--- config.mk ---
export PLATFORM = asap7
export DESIGN_NAME = mmio_io_bridge_flat
export DESIGN_NICKNAME = d
export VERILOG_FILES = /design/src/rtl/mmio_io_bridge_pkg.sv /design/src/rtl/mmio_io_bridge_if.sv /design/src/rtl/mmio_io_bridge_input_debouncer.sv /design/src/rtl/mmio_io_bridge.sv /design/src/flat_wrapper.sv
export SDC_FILE = /design/constraint.sdc
export NUM_CORES = 1
export LEC_CHECK = 0
export BUFFER_PORTS_ARGS = -buffer_cell BUFx2_ASAP7_75t_R
export CORE_ASPECT_RATIO = 2
export CORE_MARGIN = 0.75
export CORE_UTILIZATION = 40
export CORNER = WC
export DETAILED_ROUTE_END_ITERATION = 8
export PLACE_DENSITY_LB_ADDON = 0.08
export SLEW_MARGIN = 20
export SYNTH_ARGS = -nofsm -noshare
export SYNTH_HDL_FRONTEND = slang
export SYNTH_SLANG_ARGS = --single-unit
--- constraint.sdc ---
# times in ps, capacitances in fF
create_clock -name clk -period 548 [get_ports clk]
set_input_delay 109.6 -clock clk [delete_from_list [all_inputs] [get_ports clk]]
set_output_delay 109.6 -clock clk [all_outputs]
set_load 3 [all_outputs]
--- src/rtl/mmio_io_bridge_pkg.sv ---
// mmio_io_bridge_pkg
//   Shared definitions for the CPU I/O bridge: bus widths, I/O register
//   offsets inside the 16-word window, CTRL register bit positions and the
//   default debounce length.
package mmio_io_bridge_pkg;

    localparam int unsigned ADDR_W = 10;
    localparam int unsigned DATA_W = 16;

    localparam logic [15:0] DEBOUNCE_CYC_DEFAULT = 16'd50000;

    // Register offsets within the I/O window (cpu_addr[3:0]).
    typedef enum logic [3:0] {
        IO_DISP = 4'd0,
        IO_CTRL = 4'd1,
        IO_SW   = 4'd2,
        IO_BTN  = 4'd3,
        IO_TICK = 4'd4
    } io_off_e;

    // CTRL register layout.
    localparam int unsigned CTRL_BLANK_BIT = 0;
    localparam int unsigned CTRL_LED_LSB   = 1;
    localparam int unsigned CTRL_LED_W     = 5;

    // TICK advances once every 2**TICK_DIV_W cycles.
    localparam int unsigned TICK_DIV_W = 10;

endpackage

--- src/rtl/mmio_io_bridge_if.sv ---
// mmio_io_bridge_if
//   CPU data bus plus the RAM side signals that the bridge sits between.
//   master : CPU/RAM environment (drives store strobe, address, data, RAM data)
//   slave  : the bridge (returns load data, qualified RAM store strobe)
//   cpu_write_en  store strobe, one cycle per store
//   cpu_addr      word address
//   cpu_wdata     store data
//   cpu_rdata     load data, valid one cycle after cpu_addr
//   ram_write_en  RAM store strobe, suppressed for I/O window hits
//   ram_rdata     registered RAM read data (1-cycle latency)
interface mmio_io_bridge_if;
    import mmio_io_bridge_pkg::*;

    logic              cpu_write_en;
    logic [ADDR_W-1:0] cpu_addr;
    logic [DATA_W-1:0] cpu_wdata;
    logic [DATA_W-1:0] cpu_rdata;
    logic              ram_write_en;
    logic [DATA_W-1:0] ram_rdata;

    modport master (
        output cpu_write_en, cpu_addr, cpu_wdata, ram_rdata,
        input  cpu_rdata, ram_write_en
    );

    modport slave (
        input  cpu_write_en, cpu_addr, cpu_wdata, ram_rdata,
        output cpu_rdata, ram_write_en
    );

endinterface

--- src/rtl/mmio_io_bridge_input_debouncer.sv ---
// input_debouncer
//   One asynchronous input bit: 2-FF synchroniser followed by a debounce
//   counter. The debounced output only follows the synchronised input after
//   it has differed for DEBOUNCE_CYC consecutive cycles.
//   clk    system clock
//   reset  synchronous, active-high
//   raw    asynchronous input
//   deb    debounced output
module input_debouncer
    import mmio_io_bridge_pkg::*;
#(
    parameter logic [15:0] DEBOUNCE_CYC = DEBOUNCE_CYC_DEFAULT
) (
    input  logic clk,
    input  logic reset,
    input  logic raw,
    output logic deb
);

    logic        sync_a;
    logic        sync_b;
    logic [15:0] cnt;

    always_ff @(posedge clk) begin
        if (reset) begin
            sync_a <= 1'b0;
            sync_b <= 1'b0;
            cnt    <= '0;
            deb    <= 1'b0;
        end else begin
            sync_a <= raw;
            sync_b <= sync_a;
            // Any cycle where the input agrees with the output restarts the
            // count, so a glitch shorter than DEBOUNCE_CYC never gets through.
            if (sync_b == deb) begin
                cnt <= '0;
            end else if (cnt == DEBOUNCE_CYC - 16'd1) begin
                deb <= sync_b;
                cnt <= '0;
            end else begin
                cnt <= cnt + 16'd1;
            end
        end
    end

endmodule

--- src/rtl/mmio_io_bridge.sv ---
// mmio_io_bridge
//   Decodes a 16-word I/O window at IO_BASE on the CPU data bus; every other
//   access passes through to the data RAM. Holds the display value, CTRL
//   (blank + LEDs), exposes debounced switches, sticky button events and a
//   free-running cycle/1024 tick counter. Loads from I/O and RAM share a
//   1-cycle latency.
//   clk, reset   system clock, synchronous active-high reset
//   bus          CPU/RAM bus (slave side)
//   sw_raw       asynchronous slide switches
//   btn_raw      asynchronous push buttons, 1 = pressed
//   disp_value   value for the four 7-segment digits
//   disp_blank   1 = all digits blanked
//   led_out      general LED register
module mmio_io_bridge
    import mmio_io_bridge_pkg::*;
#(
    parameter logic [9:0]  IO_BASE      = 10'h3F0,
    parameter logic [15:0] DEBOUNCE_CYC = DEBOUNCE_CYC_DEFAULT,
    parameter int unsigned NUM_SW       = 8,
    parameter int unsigned NUM_BTN      = 3
) (
    input  logic                  clk,
    input  logic                  reset,
    mmio_io_bridge_if.slave       bus,
    input  logic [NUM_SW-1:0]     sw_raw,
    input  logic [NUM_BTN-1:0]    btn_raw,
    output logic [15:0]           disp_value,
    output logic                  disp_blank,
    output logic [CTRL_LED_W-1:0] led_out
);

    logic                  io_hit;
    logic                  io_wr;
    logic [3:0]            addr_q;
    logic                  io_hit_q;
    logic                  rd_valid;
    logic [TICK_DIV_W-1:0] tick_pre;
    logic [15:0]           tick_cnt;
    logic [NUM_SW-1:0]     sw_deb;
    logic [NUM_BTN-1:0]    btn_deb;
    logic [NUM_BTN-1:0]    btn_prev;
    logic [NUM_BTN-1:0]    btn_rise;
    logic [NUM_BTN-1:0]    btn_evt;
    logic                  btn_rd_clr;
    logic [15:0]           io_rdata;

    assign io_hit           = (bus.cpu_addr[9:4] == IO_BASE[9:4]);
    assign io_wr            = bus.cpu_write_en & io_hit;
    assign bus.ram_write_en = bus.cpu_write_en & ~io_hit;

    for (genvar i = 0; i < int'(NUM_SW); i++) begin : g_sw
        input_debouncer #(.DEBOUNCE_CYC(DEBOUNCE_CYC)) u_deb (
            .clk   (clk),
            .reset (reset),
            .raw   (sw_raw[i]),
            .deb   (sw_deb[i])
        );
    end

    for (genvar i = 0; i < int'(NUM_BTN); i++) begin : g_btn
        input_debouncer #(.DEBOUNCE_CYC(DEBOUNCE_CYC)) u_deb (
            .clk   (clk),
            .reset (reset),
            .raw   (btn_raw[i]),
            .deb   (btn_deb[i])
        );
    end

    // Writable registers.
    always_ff @(posedge clk) begin
        if (reset) begin
            disp_value <= '0;
            disp_blank <= 1'b0;
            led_out    <= '0;
        end else if (io_wr) begin
            if (bus.cpu_addr[3:0] == IO_DISP) begin
                disp_value <= bus.cpu_wdata;
            end else if (bus.cpu_addr[3:0] == IO_CTRL) begin
                disp_blank <= bus.cpu_wdata[CTRL_BLANK_BIT];
                led_out    <= bus.cpu_wdata[CTRL_LED_LSB +: CTRL_LED_W];
            end
        end
    end

    // Load address pipeline. rd_valid holds cpu_rdata at zero for the cycle
    // following a reset edge, whatever the RAM is presenting.
    always_ff @(posedge clk) begin
        if (reset) begin
            addr_q   <= '0;
            io_hit_q <= 1'b0;
            rd_valid <= 1'b0;
        end else begin
            addr_q   <= bus.cpu_addr[3:0];
            io_hit_q <= io_hit;
            rd_valid <= 1'b1;
        end
    end

    always_ff @(posedge clk) begin
        if (reset) begin
            tick_pre <= '0;
            tick_cnt <= '0;
        end else begin
            tick_pre <= tick_pre + 1'b1;
            if (&tick_pre) begin
                tick_cnt <= tick_cnt + 16'd1;
            end
        end
    end

    assign btn_rise   = btn_deb & ~btn_prev;
    assign btn_rd_clr = rd_valid & io_hit_q & (addr_q == IO_BTN);

    // A BTN read returns every pending event, so the read clears them all;
    // an edge landing on the clearing cycle is OR-ed in afterwards and survives.
    always_ff @(posedge clk) begin
        if (reset) begin
            btn_prev <= '0;
            btn_evt  <= '0;
        end else begin
            btn_prev <= btn_deb;
            btn_evt  <= (btn_rd_clr ? '0 : btn_evt) | btn_rise;
        end
    end

    always_comb begin
        io_rdata = '0;
        case (addr_q)
            IO_DISP: io_rdata = disp_value;
            IO_CTRL: begin
                io_rdata[CTRL_BLANK_BIT]               = disp_blank;
                io_rdata[CTRL_LED_LSB +: CTRL_LED_W]   = led_out;
            end
            IO_SW:   io_rdata[NUM_SW-1:0]  = sw_deb;
            IO_BTN:  io_rdata[NUM_BTN-1:0] = btn_evt;
            IO_TICK: io_rdata = tick_cnt;
            default: io_rdata = '0;
        endcase
    end

    assign bus.cpu_rdata = !rd_valid ? '0 : (io_hit_q ? io_rdata : bus.ram_rdata);

endmodule

--- src/flat_wrapper.sv ---
// flat-port wrapper written by rule: the top's interface ports become plain ports
module mmio_io_bridge_flat import mmio_io_bridge_pkg::*;
#(
    parameter logic [9:0]  IO_BASE      = 10'h3F0,
    parameter logic [15:0] DEBOUNCE_CYC = DEBOUNCE_CYC_DEFAULT,
    parameter int unsigned NUM_SW       = 8,
    parameter int unsigned NUM_BTN      = 3
)
  (clk, reset, sw_raw, btn_raw, disp_value, disp_blank, led_out, bus_cpu_write_en, bus_cpu_addr, bus_cpu_wdata, bus_ram_rdata, bus_cpu_rdata, bus_ram_write_en);
  mmio_io_bridge_if bus_i ();
  input  logic clk;
  input  logic reset;
  input  logic [NUM_SW-1:0] sw_raw;
  input  logic [NUM_BTN-1:0] btn_raw;
  output logic [15:0] disp_value;
  output logic disp_blank;
  output logic [CTRL_LED_W-1:0] led_out;
  input wire logic [$bits(bus_i.cpu_write_en)-1:0] bus_cpu_write_en;
  input wire logic [$bits(bus_i.cpu_addr)-1:0] bus_cpu_addr;
  input wire logic [$bits(bus_i.cpu_wdata)-1:0] bus_cpu_wdata;
  input wire logic [$bits(bus_i.ram_rdata)-1:0] bus_ram_rdata;
  output wire logic [$bits(bus_i.cpu_rdata)-1:0] bus_cpu_rdata;
  output wire logic [$bits(bus_i.ram_write_en)-1:0] bus_ram_write_en;
  assign bus_i.cpu_write_en = bus_cpu_write_en;
  assign bus_i.cpu_addr = bus_cpu_addr;
  assign bus_i.cpu_wdata = bus_cpu_wdata;
  assign bus_i.ram_rdata = bus_ram_rdata;
  assign bus_cpu_rdata = bus_i.cpu_rdata;
  assign bus_ram_write_en = bus_i.ram_write_en;
  mmio_io_bridge #(.IO_BASE(IO_BASE), .DEBOUNCE_CYC(DEBOUNCE_CYC), .NUM_SW(NUM_SW), .NUM_BTN(NUM_BTN)) u_core (.clk(clk), .reset(reset), .bus(bus_i), .sw_raw(sw_raw), .btn_raw(btn_raw), .disp_value(disp_value), .disp_blank(disp_blank), .led_out(led_out));
endmodule
==> results of run 1 <==
flip-flops by register name (all words and copies together) (netlist names):
name	count
u_core.g_sw.u_deb.cnt	128
u_core.g_btn.u_deb.cnt	48
u_core.disp_value	16
u_core.tick_cnt	16
u_core.tick_pre	10
u_core.g_sw.u_deb.deb	8
u_core.g_sw.u_deb.sync_a	8
u_core.g_sw.u_deb.sync_b	8
u_core.led_out	5
u_core.addr_q	4
u_core.btn_evt	3
u_core.btn_prev	3
u_core.g_btn.u_deb.deb	3
u_core.g_btn.u_deb.sync_a	3
u_core.g_btn.u_deb.sync_b	3
u_core.disp_blank	1
u_core.io_hit_q	1
u_core.rd_valid	1
synth_stat cells (8+ instances only):
master	instances
OR4x1_ASAP7_75t_R	107
XNOR2x2_ASAP7_75t_R	13
AND2x2_ASAP7_75t_R	60
OAI21x1_ASAP7_75t_R	88
OR2x2_ASAP7_75t_R	34
BUFx2_ASAP7_75t_R	117
NOR2x1_ASAP7_75t_R	18
NOR3x1_ASAP7_75t_R	9
BUFx6f_ASAP7_75t_R	8
DFFHQNx1_ASAP7_75t_R	269
BUFx3_ASAP7_75t_R	8
OA21x2_ASAP7_75t_R	16
NAND2x1_ASAP7_75t_R	93
OR5x1_ASAP7_75t_R	16
OA211x2_ASAP7_75t_R	68
XOR2x2_ASAP7_75t_R	38
INVx1_ASAP7_75t_R	96
AND3x1_ASAP7_75t_R	143
OR3x1_ASAP7_75t_R	95
metal layers:
metal	GRT usage, %	up-vias	wire (um)
M7	0	-	0
M6	0	0	0
M5	1.439	0	57
M4	1.989	41	241
M3	18.06	364	1864
M2	17.09	6285	1371
M1	-	4710	-
report_power, final:
group          total [uW]  switching (uW)  internal (uW)
Combinational        36.1            18.3           16.2
Sequential            464            2.70            461
Clock                 311             156            155
worst min path at each step:
stage	end	slack, ps
final	u_core.g_btn[2].u_deb.sync_a	17
after global routing	u_core.g_btn[2].u_deb.sync_a	11
after CTS	u_core.g_btn[2].u_deb.sync_a	14
after detailed placement	u_core.g_sw[4].u_deb.sync_b	72
after global placement	u_core.g_sw[4].u_deb.sync_b	72
after floorplan	u_core.g_sw[0].u_deb.sync_b	72
cell families after synthesis:
kind of cell	Yosys count
AO/OA/AOI/OAI	214
XOR/XNOR	51
buffers and inverters	229
flip-flops	269
AND/OR/NAND/NOR	586
metrics by stage:
step                      utilization (%)  worst slack, ps  hold WS [ps]
after floorplan                         -            95.77         71.63
after global placement              41.28            72.50         71.72
after detailed placement            41.34            65.44         72.12
after CTS                           42.74           -31.91         13.63
after global routing                42.88           -44.79         10.74
final                               42.88           -23.89         16.78
cell usage in the layout, fill, tap and decap left out, types with 60 or more instances in the layout:
master	netlist	final
BUFx2_ASAP7_75t_R	117	103
OR4x1_ASAP7_75t_R	107	106
OR3x1_ASAP7_75t_R	95	94
NAND2x1_ASAP7_75t_R	93	90
OA211x2_ASAP7_75t_R	68	68
AND3x1_ASAP7_75t_R	143	142
INVx1_ASAP7_75t_R	96	93
OAI21x1_ASAP7_75t_R	88	88
AND2x2_ASAP7_75t_R	60	60
DFFHQNx1_ASAP7_75t_R	269	269
layout make-up:
class | instances | share of cell area, %
multi-input cells | 851 | 46.02
clock inverters | 3 | 0.2711
inverters | 96 | 2.206
flip-flops and latches | 269 | 40.51
clock buffers | 21 | 2.666
repair buffers | 124 | 4.977
well taps | 222 | 3.343
what timing repair did:
action,4_1_cts,5_1_grt
cloned,1,0
gates resized for setup,22,5
hold buffers,0,0
hold endpoints to repair,0,0
pin swaps,14,4
setup endpoints to repair,16,16
setup buffers,1,6
==> results by stage, run 1 <==
Power:
- Dividing total power by cell area gives a power density of 4189 nW/um^2.
- The worst-case vdd ir drop is 0.002359 V.
- The overall power of the completed layout is 811.0 uW.
- In this run the static leakage power is 2.409 uW.

Worst setup path:
- The worst setup path is of the reg2out kind.
- The critical path ends at bus_cpu_rdata[2].
- Measured in cells, the most critical reg-to-reg path has a length of 5.
- In this run the worst setup path begins at u_core.addr_q[1].
- The buffering stage count on the worst path with inverters included is 3.
- The largest single stage delay on the critical path is 89 ps.
- The element type at the critical path end is an output port.
- The startpoint identified for the worst register-to-register timing path is u_core.tick_pre[0].
- At the worst endpoint, the required time is 438 ps.
- The capture instance of the worst register-to-register path is u_core.tick_cnt[7].
- The type of origin of the critical path is a flop.
- The signal on the critical path passes through BUFx3, BUFx2, OR3x1, OA21x2, OA21x2, AOI221x1, BUFx3.
- The largest delay contributor family on the critical path is buffers and inverters.
- The critical path's slowest cell is DFFHQNx1_ASAP7_75t_R.
- The signal arrival time at the worst endpoint is 462 ps.
- Setup slack on the worst reg-to-reg path comes out at around 73 ps.
- The logic depth of the worst path, buffers included is 7.
- Of all nets on the critical path, the largest fanout is 7.

Layout:
- After routing the design area is about 190 um^2.
- The area overhead of the layout relative to synthesis is 6.435%.
- The layout filler cell count is around 2300.
- The count of placed standard cells in the final layout, fillers left out is roughly 1600.
- Registers take 78.44 um^2.
- The number of antenna diodes is 0.
- The share of final-layout standard cells stronger than drive strength 1 is 29.77%.
- In the final layout, the multi-input gates occupy a little under 90 um^2.
- At the end of the flow, the number of nets in the layout was 1413.

STA:
- The count of final setup violators is 15.
- The final period demand of the worst path is 571.9 ps.
- At the pin with the least slew margin, the transition time is 200.6 ps.
- The number of hold-slack violations in the final timing report was 0.
- Setup repair after global routing could not meet its margin everywhere.
- For the final database, setup skew stands at 10.54 ps.
- The worst slew margin relative to its limit is ~37%.
- The peak clock frequency supported by timing is 1749 MHz.
- The final setup TNS is -180.0 ps.
- The worst path uses 104.4% of the clock period.
- The number of max-slew violations in the final report was 0.
- Once routing completed, OpenROAD measured the worst setup slack at -23.89 ps.

Global route:
- The pin count of the biggest net entering global routing is 48.
- The total overflow left after global routing is 0.
- The via count of the first global-routing pass is ~11000.
- The total routing resource utilization after global routing is ~8.0%.
- The first global-routing pass estimated 5574 um of wire.

Clocking:
- Counting every sink on the clock net gives 269.
- CTS placed an instance of BUFx8_ASAP7_75t_R at the clock tree root.
- The number of buffers inserted during clock tree synthesis is 15.
- The maximum buffer depth of the clock tree is 3.
- The worst-skew pair later-pin latency is about 120 ps.
- CTS built an H-tree with a depth of 1.
- The clock input transition at the sequential cells of the worst setup and hold paths is 25 ps.
- The CTS tree is built.

Yosys:
- The largest family of logic cells by synthesized area is simple AND/OR/NAND/NOR gates.
- The cell accounting for the most synthesized area is DFFHQNx1_ASAP7_75t_R.
- Summing the areas of all xor and xnor instances in the mapped netlist gives 4.496% of the synthesized area.
- The netlist area before placement is 181.9 um^2.
- The average size of a mapped cell is 0.1349 um^2.
- Sorting the synthesized cells by area gives the leading types as DFFHQNx1_ASAP7_75t_R (43%), AND3x1_ASAP7_75t_R (6.9%), OR4x1_ASAP7_75t_R (6.0%).
- Synthesis instantiated 31 different standard cells from the library.
- The number of nets in the synthesized netlist is 1405.
- Synthesis produced a netlist whose cell count is ~1300.
- The arithmetic-cell share of the synthesized area counting full adders, half adders and majority gates is 0%.
- The post-synthesis register bit count is 269.
- Among all flip-flop cells after synthesis, the most frequent one is DFFHQNx1_ASAP7_75t_R.
- After synthesis, the largest area contributor takes up 43.12% of total cell area.
- The count of warnings emitted by yosys is 1.
- The area fraction in compound gates after synthesis is 14.56%.
- After synthesis, the share of flip-flops with an asynchronous set or reset is 0%.
- The synthesized netlist devotes 29.80% of its cell area to simple gates.
- For this run, the register share of the synthesized area comes to 43.12%.

Floorplanning:
- The floorplan step set the die height to 31.66 um.
- The overall die width is 16.58 um.
- The initial cell density of the core is 40.29%.
- The floorplan die area is 524.9 um^2.
- After floorplanning, the core was divided into about 110 placement rows.
- The I/O pin count is 95.
- The core footprint is 451.5 um^2.

Hold path:
- The worst hold path begins at btn_raw[2].
- The worst hold path was traced through 2 stages.
- The tightest min-delay check is of the in2reg type.

Outcome:
- The final reports fail on negative setup slack.
- The flow ran to the end, but the final reports show violations.

Drt:
- The first detailed-routing pass took 4 iterations.
- The routed design has 3534 um of wire.
- The post-route antenna net violation count is 0.
- After the first detailed-routing iteration, the DRC count stood at 252.
- The overall via count from detail_route is 11400.
- The number of remaining DRC errors is 0.
- The wire length per cell after detailed routing is 2.228 um.
- The detailed-route vias per instance is 7.188.

Run:
- The tool flagged a number of max-cap violations equal to 0.

Place:
- The post-placement cell count is 1554.
- Port buffering added 94 buffers.
- The final estimated routing congestion in global placement is 0.5539.
- After detailed placement, the total cell area comes to 186.7 um^2.
- Once detailed placement completed, the half-perimeter wirelength came to 2624 um.
No activity file was read; power rests on OpenSTA's default activity.
==> run 2: changes to the inputs <==
- MAX_ROUTING_LAYER: default -> M5
==> results by stage, run 2 (synthesis results as in run 1) <==
Layout:
- The register with the most flip-flops is u_core.g_sw.u_deb.cnt (unchanged).
- The number of nets in the layout is 1417 (was 1413).
- The most common cell after layout, fill and taps aside was DFFHQNx1_ASAP7_75t_R (unchanged).
- The number of antenna diodes was 0 (unchanged).
- The design area was 194.4 um^2 (was 193.6 um^2).
- The area overhead of the layout relative to synthesis is 6.885% (was 6.435%).
- The share of final-layout standard cells stronger than drive strength 1 was 29.97% (was 29.77%).
- Most frequent cells in the layout: DFFHQNx1_ASAP7_75t_R (269), AND3x1_ASAP7_75t_R (142), OR4x1_ASAP7_75t_R (106) (unchanged).
- The flip-flop count of the largest register after layout is 128 (unchanged).
- Largest registers in the final layout: u_core.g_sw.u_deb.cnt x128, u_core.g_btn.u_deb.cnt x48 (unchanged).

Worst setup path:
- The worst setup path category is reg2out (unchanged).
- The delay of the slowest critical-path stage is 92 ps (was 89 ps).
- Cell-by-cell listing of the critical path: BUFx3, AND4x2, BUFx2, AO221x1, OA211x2, BUFx6f (was BUFx3, BUFx2, OR3x1, OA21x2, OA21x2, AOI221x1, BUFx3).
- The critical path's slowest cell is DFFHQNx1_ASAP7_75t_R (unchanged).
- The signal arrival time at the worst endpoint is 462 ps (about the same).
- The path depth of the worst reg2reg path was 5 (unchanged).
- The type of origin of the critical path is a flop (unchanged).
- The buffering stage count on the worst path with inverters included is 3 (unchanged).
- The capture instance of the worst register-to-register path is u_core.tick_cnt[10] (was u_core.tick_cnt[7]).
- The largest delay contributor family on the critical path is buffers and inverters (unchanged).
- The logic depth of the worst path, buffers included came to 6 (was 7).
- The register-to-register setup slack came to 69 ps (was 73 ps).
- The data required time at the worst endpoint is 438 ps (about the same).
- The element type at the critical path end is an output port (unchanged).
- The highest net fanout along the worst path is 6 (was 7).
- The startpoint of the worst-slack reg-to-reg timing path is u_core.tick_pre[0] (unchanged).

Clocking:
- The number of buffers inserted during clock tree synthesis is 15 (unchanged).
- The cell chosen for the clock root is BUFx8_ASAP7_75t_R (unchanged).
- The worst-skew pair later-pin latency is 118 ps (was 119 ps).
- The clock input transition at the sequential cells of the worst setup and hold paths is 26 ps (was 25 ps).
- The maximum buffer depth of the clock tree is 3 (unchanged).
- The CTS tree is built (unchanged).
- The number of hold buffers added after cts is 0 (unchanged).
- The maximum level of the CTS H-tree is 1 (unchanged).
- The clock sink count is 269 (unchanged).

Floorplanning:
- The initial cell density of the core is 40.29% (unchanged).
- The overall die width is 16.58 um (unchanged).
- The I/O pin count is 95 (unchanged).
- The height of the die was 31.66 um (unchanged).
- The core footprint came to 451.5 um^2 (unchanged).
- The floorplan die area is 524.9 um^2 (unchanged).
- The placement row count is 111 (unchanged).

Drt:
- The wire length per cell after detailed routing was 2.240 um (was 2.228 um).
- The detailed-route vias per instance is 7.219 (was 7.188).
- The top routing layer in use is M5 (unchanged).
- The number of search-and-repair iterations in the first detailed-routing pass is 3 (was 4).
- The total length of routed M4 wires is 197 um (was 241 um).
- The wire length on M2 is 1425 um (was 1371 um).
- The number of DRC violations after detailed-routing iteration 0 is 240 (was 252).
- The number of remaining DRC errors is 0 (unchanged).
- The total M3 wirelength after detailed routing is 1885 um (was 1864 um).
- The overall via count from detail_route was 11480 (was 11400).
- The post-route antenna net violation count came to 0 (unchanged).
- The overall routed net length came to 3561 um (was 3534 um).

Power:
- The clock share of power is 38.1% (was 38.3%).
- The total leakage power came to 2.434 uW (was 2.409 uW).
- The overall power of the completed layout is 812.3 uW (was 811.0 uW).
- The switching power summed over all nets is 175.2 uW (was 177.0 uW).
- The power density relative to cell area is 4178 nW/um^2 (was 4189 nW/um^2).
- The combinational power share was 4.7% (was 4.4%).
- The switching part of the total power is 21.57% (was 21.83%).
- The internal power component is 634.7 uW (was 631.6 uW).
- The worst-case vdd ir drop is 0.002466 V (was 0.002359 V).
- The relative contribution of sequential cells to total power was 57.1% (was 57.2%).

Global route:
- The total routing resource utilization after global routing came to 10.43% (was 8.020%).
- The wire length of the first global-routing pass is 5555 um (was 5574 um).
- The pin count of the biggest net entering global routing came to 48 (unchanged).
- The total congestion overflow after global routing is 0 (unchanged).
- The via count of the first global-routing pass is 11120 (was 11090).

Place:
- The final estimated routing congestion in global placement is 0.6166 (was 0.5539).
- The HPWL after detailed placement is 2634 um (was 2624 um).
- The total of buffers placed on input and output ports is 94 (unchanged).
- The standard cell area after detailed placement is 186.7 um^2 (unchanged).
- The pre-CTS setup slack came to 62.05 ps (was 65.44 ps).

Hold path:
- The beginning of the worst hold path is sw_raw[6] (was btn_raw[2]).
- The end of the worst hold path was u_core.g_sw[6].u_deb.sync_a (was u_core.g_btn[2].u_deb.sync_a).
- The worst hold path cell count came to 2 (unchanged).
- The class of the most critical hold timing path is in2reg (unchanged).

Outcome:
- Violated checks: negative setup slack (unchanged).
- Result of the run: finished with violations (unchanged).

Run:
- The total of max-cap violations was 0 (unchanged).

STA:
- The count of final setup violators is 16 (was 15).
- Setup repair after global routing missed its margin: yes (unchanged).
- The transition time at the pin with the least slew margin was 198.9 ps (was 200.6 ps).
- The number of max-slew violations in the final report is 0 (unchanged).
- The final clock skew was 10.35 ps (was 10.54 ps).
- The number of hold-slack violations in the final timing report is 0 (unchanged).
- The peak clock frequency supported by timing is 1748 MHz (was 1749 MHz).
- The worst-case hold slack is 21.07 ps (was 16.78 ps).
- The worst slew margin relative to its limit is 37.85% (was 37.30%).
- The final period demand of the worst path is 572.0 ps (was 571.9 ps).
- The share of the cycle needed by the critical path after routing was 104.4% (about the same).
- The post-layout worst setup margin is -24.04 ps (was -23.89 ps).
-- run 2: repair_timing --
item	4_1_cts	5_1_grt
cloned	1	0
setup buffers	6	5
gates resized for setup	38	3
setup endpoints to repair	16	16
pin swaps	16	9
-- run 2: area by class of cell --
cell class / instances / area, um^2
repair buffers: 128 / 10.47
fillers: 2215 / 257.1
inverters: 96 / 4.257
multi-input cells: 851 / 89.33
clock inverters: 2 / 0.1895
flip-flops and latches: 269 / 78.44
well taps: 222 / 6.474
clock buffers: 22 / 5.278
-- run 2: routing by layer --
layer,vias to the layer above,track usage [%]
M4,39,1.774
M5,0,1.378
M3,346,18.02
M6,0,-
M7,-,-
M1,4718,-
M2,6376,17.38
-- run 2: worst max-delay path by stage --
| stage | start | to |
|---|---|---|
| after floorplan | u_core.addr_q[0] | bus_cpu_rdata[10] |
| after global placement | u_core.addr_q[3] | bus_cpu_rdata[3] |
| after detailed placement | u_core.addr_q[3] | bus_cpu_rdata[3] |
| after CTS | u_core.addr_q[0] | bus_cpu_rdata[0] |
| after global routing | u_core.addr_q[1] | bus_cpu_rdata[2] |
| final | u_core.addr_q[1] | bus_cpu_rdata[15] |
-- run 2: power groups by stage --
| stage | sequential, uW | combinational (uW) | clock [uW] |
|---|---|---|---|
| final | 464 | 38.3 | 310 |
| after global routing | 464 | 40.1 | 329 |
| after CTS | 464 | 37.3 | 317 |
| after detailed placement | 480 | 34.1 | 0 |
| after global placement | 480 | 33.9 | 0 |
| after floorplan | 480 | 24.6 | 0 |
-- run 2: metrics by stage --
| step | cells | util (%) | TNS, ps |
|---|---|---|---|
| after floorplan | 1349 | - | 0 |
| after global placement | 1552 | 41.28 | 0 |
| after detailed placement | 1554 | 41.34 | 0 |
| after CTS | 1585 | 42.92 | -286.7 |
| after global routing | 1590 | 43.06 | -532.9 |
| final | 1590 | 43.06 | -229.1 |
==> run 3: changes to the inputs <==
- CORE_UTILIZATION: 40 -> 45
- clock period: 548 -> 680 ps (I/O delays scaled with it)
==> results by stage, run 3 (synthesis results as in run 1) <==
Drt:
- The post-route antenna net violation count is 0 (unchanged).
- The number of search-and-repair iterations in the first detailed-routing pass came to 4 (was 3).
- The overall routed net length is 3471 um (was 3561 um).
- The overall via count from detail_route was 11360 (was 11480).
- The number of remaining DRC errors was 0 (unchanged).
- The wire length per cell after detailed routing is 2.229 um (was 2.240 um).
- The number of DRC violations after detailed-routing iteration 0 was 232 (was 240).
- The detailed-route vias per instance came to 7.296 (was 7.219).

Place:
- The HPWL after detailed placement is 2586 um (was 2634 um).
- The post-placement cell count is 1529 (was 1554).
- The final estimated routing congestion in global placement came to 0.6215 (was 0.6166).
- The total of buffers placed on input and output ports is 94 (unchanged).

Hold path:
- The end of the worst hold path is u_core.g_btn[2].u_deb.sync_a (was u_core.g_sw[6].u_deb.sync_a).
- The worst hold path cell count is 2 (unchanged).
- The class of the most critical hold timing path is in2reg (unchanged).
- The beginning of the worst hold path is btn_raw[2] (was sw_raw[6]).

Floorplanning:
- The overall die width is 15.72 um (was 16.58 um).
- The core footprint is 402.6 um^2 (was 451.5 um^2).
- The height of the die is 29.93 um (was 31.66 um).
- The placement row count is 105 (was 111).
- The initial cell density of the core came to 45.18% (was 40.29%).
- The I/O pin count is 95 (unchanged).
- The floorplan die area is 470.5 um^2 (was 524.9 um^2).

STA:
- The share of the cycle needed by the critical path after routing is 97.08%.
- After layout, the minimum clock period comes to 660.1 ps.
- The number of max-slew violations in the final report is 0 (unchanged).
- The peak clock frequency supported by timing is 1515 MHz.
- The number of hold-slack violations in the final timing report is 0 (unchanged).
- The final setup TNS was 0 ps (was -229.1 ps).
- The final clock skew is 13.28 ps (was 10.35 ps).
- The count of final setup violators was 0 (was 16).
- The worst slew margin relative to its limit came to 27.67% (was 37.85%).
- The transition time at the pin with the least slew margin is 231.5 ps (was 198.9 ps).
- Setup repair after global routing missed its margin: no (was yes).

Global route:
- The total congestion overflow after global routing came to 0 (unchanged).
- The wire length of the first global-routing pass is 5418 um (was 5555 um).
- The via count of the first global-routing pass was 10880 (was 11120).
- The total routing resource utilization after global routing is 11.48% (was 10.43%).
- The pin count of the biggest net entering global routing is 66 (was 48).

Worst setup path:
- The worst setup path category is reg2out (unchanged).
- The path depth of the worst reg2reg path is 5 (unchanged).
- The signal arrival time at the worst endpoint came to 524 ps (was 462 ps).
- The data required time at the worst endpoint is 544 ps (was 438 ps).
- The type of origin of the critical path is a flop (unchanged).
- The element type at the critical path end was an output port (unchanged).
- The register-to-register setup slack came to 205 ps (was 69 ps).
- The startpoint of the worst-slack reg-to-reg timing path is u_core.tick_pre[0] (unchanged).
- The highest net fanout along the worst path is 8 (was 6).
- The capture instance of the worst register-to-register path is u_core.tick_cnt[10] (unchanged).

Power:
- The power density relative to cell area is 3505 nW/um^2 (was 4178 nW/um^2).
- The total leakage power was 2.379 uW (was 2.434 uW).
- The worst-case vdd ir drop came to 0.001972 V (was 0.002466 V).

Clocking:
- The number of hold buffers added after cts came to 0 (unchanged).
- The clock sink count was 269 (unchanged).
- The cell chosen for the clock root is BUFx8_ASAP7_75t_R (unchanged).
- The maximum buffer depth of the clock tree came to 3 (unchanged).
- The number of resized instances in the post-cts repair step came to 1 (was 38).
- The maximum level of the CTS H-tree is 1 (unchanged).
- The clock input transition at the sequential cells of the worst setup and hold paths is 24 ps (was 26 ps).
- The CTS tree was built (unchanged).
- The number of buffers inserted during clock tree synthesis is 15 (unchanged).
- The post-CTS setup buffer count is 0 (was 6).
- The worst-skew pair later-pin latency is 123 ps (was 118 ps).

Layout:
- The number of antenna diodes is 0 (unchanged).
- The flip-flop count of the largest register after layout is 128 (unchanged).
- Most frequent cells in the layout: DFFHQNx1_ASAP7_75t_R (269), AND3x1_ASAP7_75t_R (143), OR4x1_ASAP7_75t_R (106), BUFx2_ASAP7_75t_R (106), OR3x1_ASAP7_75t_R (95) (was DFFHQNx1_ASAP7_75t_R (269), AND3x1_ASAP7_75t_R (142), OR4x1_ASAP7_75t_R (106)).
- The count of placed standard cells in the final layout, fillers left out is 1557 (was 1590).
- The share of the core filled with cells came to 47.64% (was 43.06%).
- Largest registers in the final layout: u_core.g_sw.u_deb.cnt x128, u_core.g_btn.u_deb.cnt x48 (unchanged).
- The number of nets in the layout came to 1394 (was 1417).
- The area overhead of the layout relative to synthesis is 5.442% (was 6.885%).
- The share of final-layout standard cells stronger than drive strength 1 came to 28.51% (was 29.97%).
- The register with the most flip-flops is u_core.g_sw.u_deb.cnt (unchanged).
- The most common cell after layout, fill and taps aside is DFFHQNx1_ASAP7_75t_R (unchanged).

Outcome:
- Result of the run: completed (was finished with violations).

Run:
- The total of max-cap violations is 0 (unchanged).
[run 3: critical path: stages (launching register included)]
cell                  delay, ps
DFFHQNx1_ASAP7_75t_R        114
INVx2_ASAP7_75t_R            39
OR4x2_ASAP7_75t_R            99
OA211x2_ASAP7_75t_R          61
AOI221x1_ASAP7_75t_R         35
BUFx2_ASAP7_75t_R            52
[run 3: metal layers]
metal  wire (um)  vias to the layer above  GRT usage, %  share of wire (%)
M6             0                        0             -                  0
M4           265                       55         2.455                7.6
M3          1867                      381         20.26                 54
M1             -                     4674             -                  -
M2          1284                     6250         18.14                 37
M7             0                        -             -                  0
M5            53                        0         1.514                1.5
[run 3: through the flow]
stage / setup WS (ps) / instance area (um^2) / power [uW] / hold slack [ps]
after floorplan: 201.4 / 181.9 / 406.7 / 71.63
after global placement: 127.8 / 185.2 / 414.2 / 71.74
after detailed placement: 122.2 / 185.2 / 414.3 / 72.15
after CTS: 6.417 / 191.5 / 677.1 / 39.08
after global routing: 1.045 / 191.8 / 688.8 / 35.89
final: 19.88 / 191.8 / 672.2 / 43.78
[run 3: worst max path at each step]
stage	startpoint	endpoint	slack [ps]	cells after the start
after CTS	u_core.addr_q[0]	bus_cpu_rdata[3]	6	5
final	u_core.addr_q[2]	bus_cpu_rdata[0]	20	5
after global placement	u_core.addr_q[0]	bus_cpu_rdata[6]	128	5
after floorplan	u_core.addr_q[0]	bus_cpu_rdata[10]	201	7
after global routing	u_core.addr_q[2]	bus_cpu_rdata[0]	1	5
after detailed placement	u_core.addr_q[0]	bus_cpu_rdata[6]	122	5
[run 3: area by class of cell]
cell class | count | area (um^2)
fillers | 2072 | 210.8
multi-input cells | 851 | 89.01
flip-flops and latches | 269 | 78.44
repair buffers | 105 | 7.742
well taps | 210 | 6.124
clock buffers | 24 | 6.022
inverters | 96 | 4.257
clock inverters | 2 | 0.2187
[run 3: power breakdown]
group / internal [uW] / leakage [uW] / switching [uW]
Clock: 145 / 0.131 / 125
Combinational: 11.4 / 1.56 / 14.0
Sequential: 371 / 0.683 / 2.80
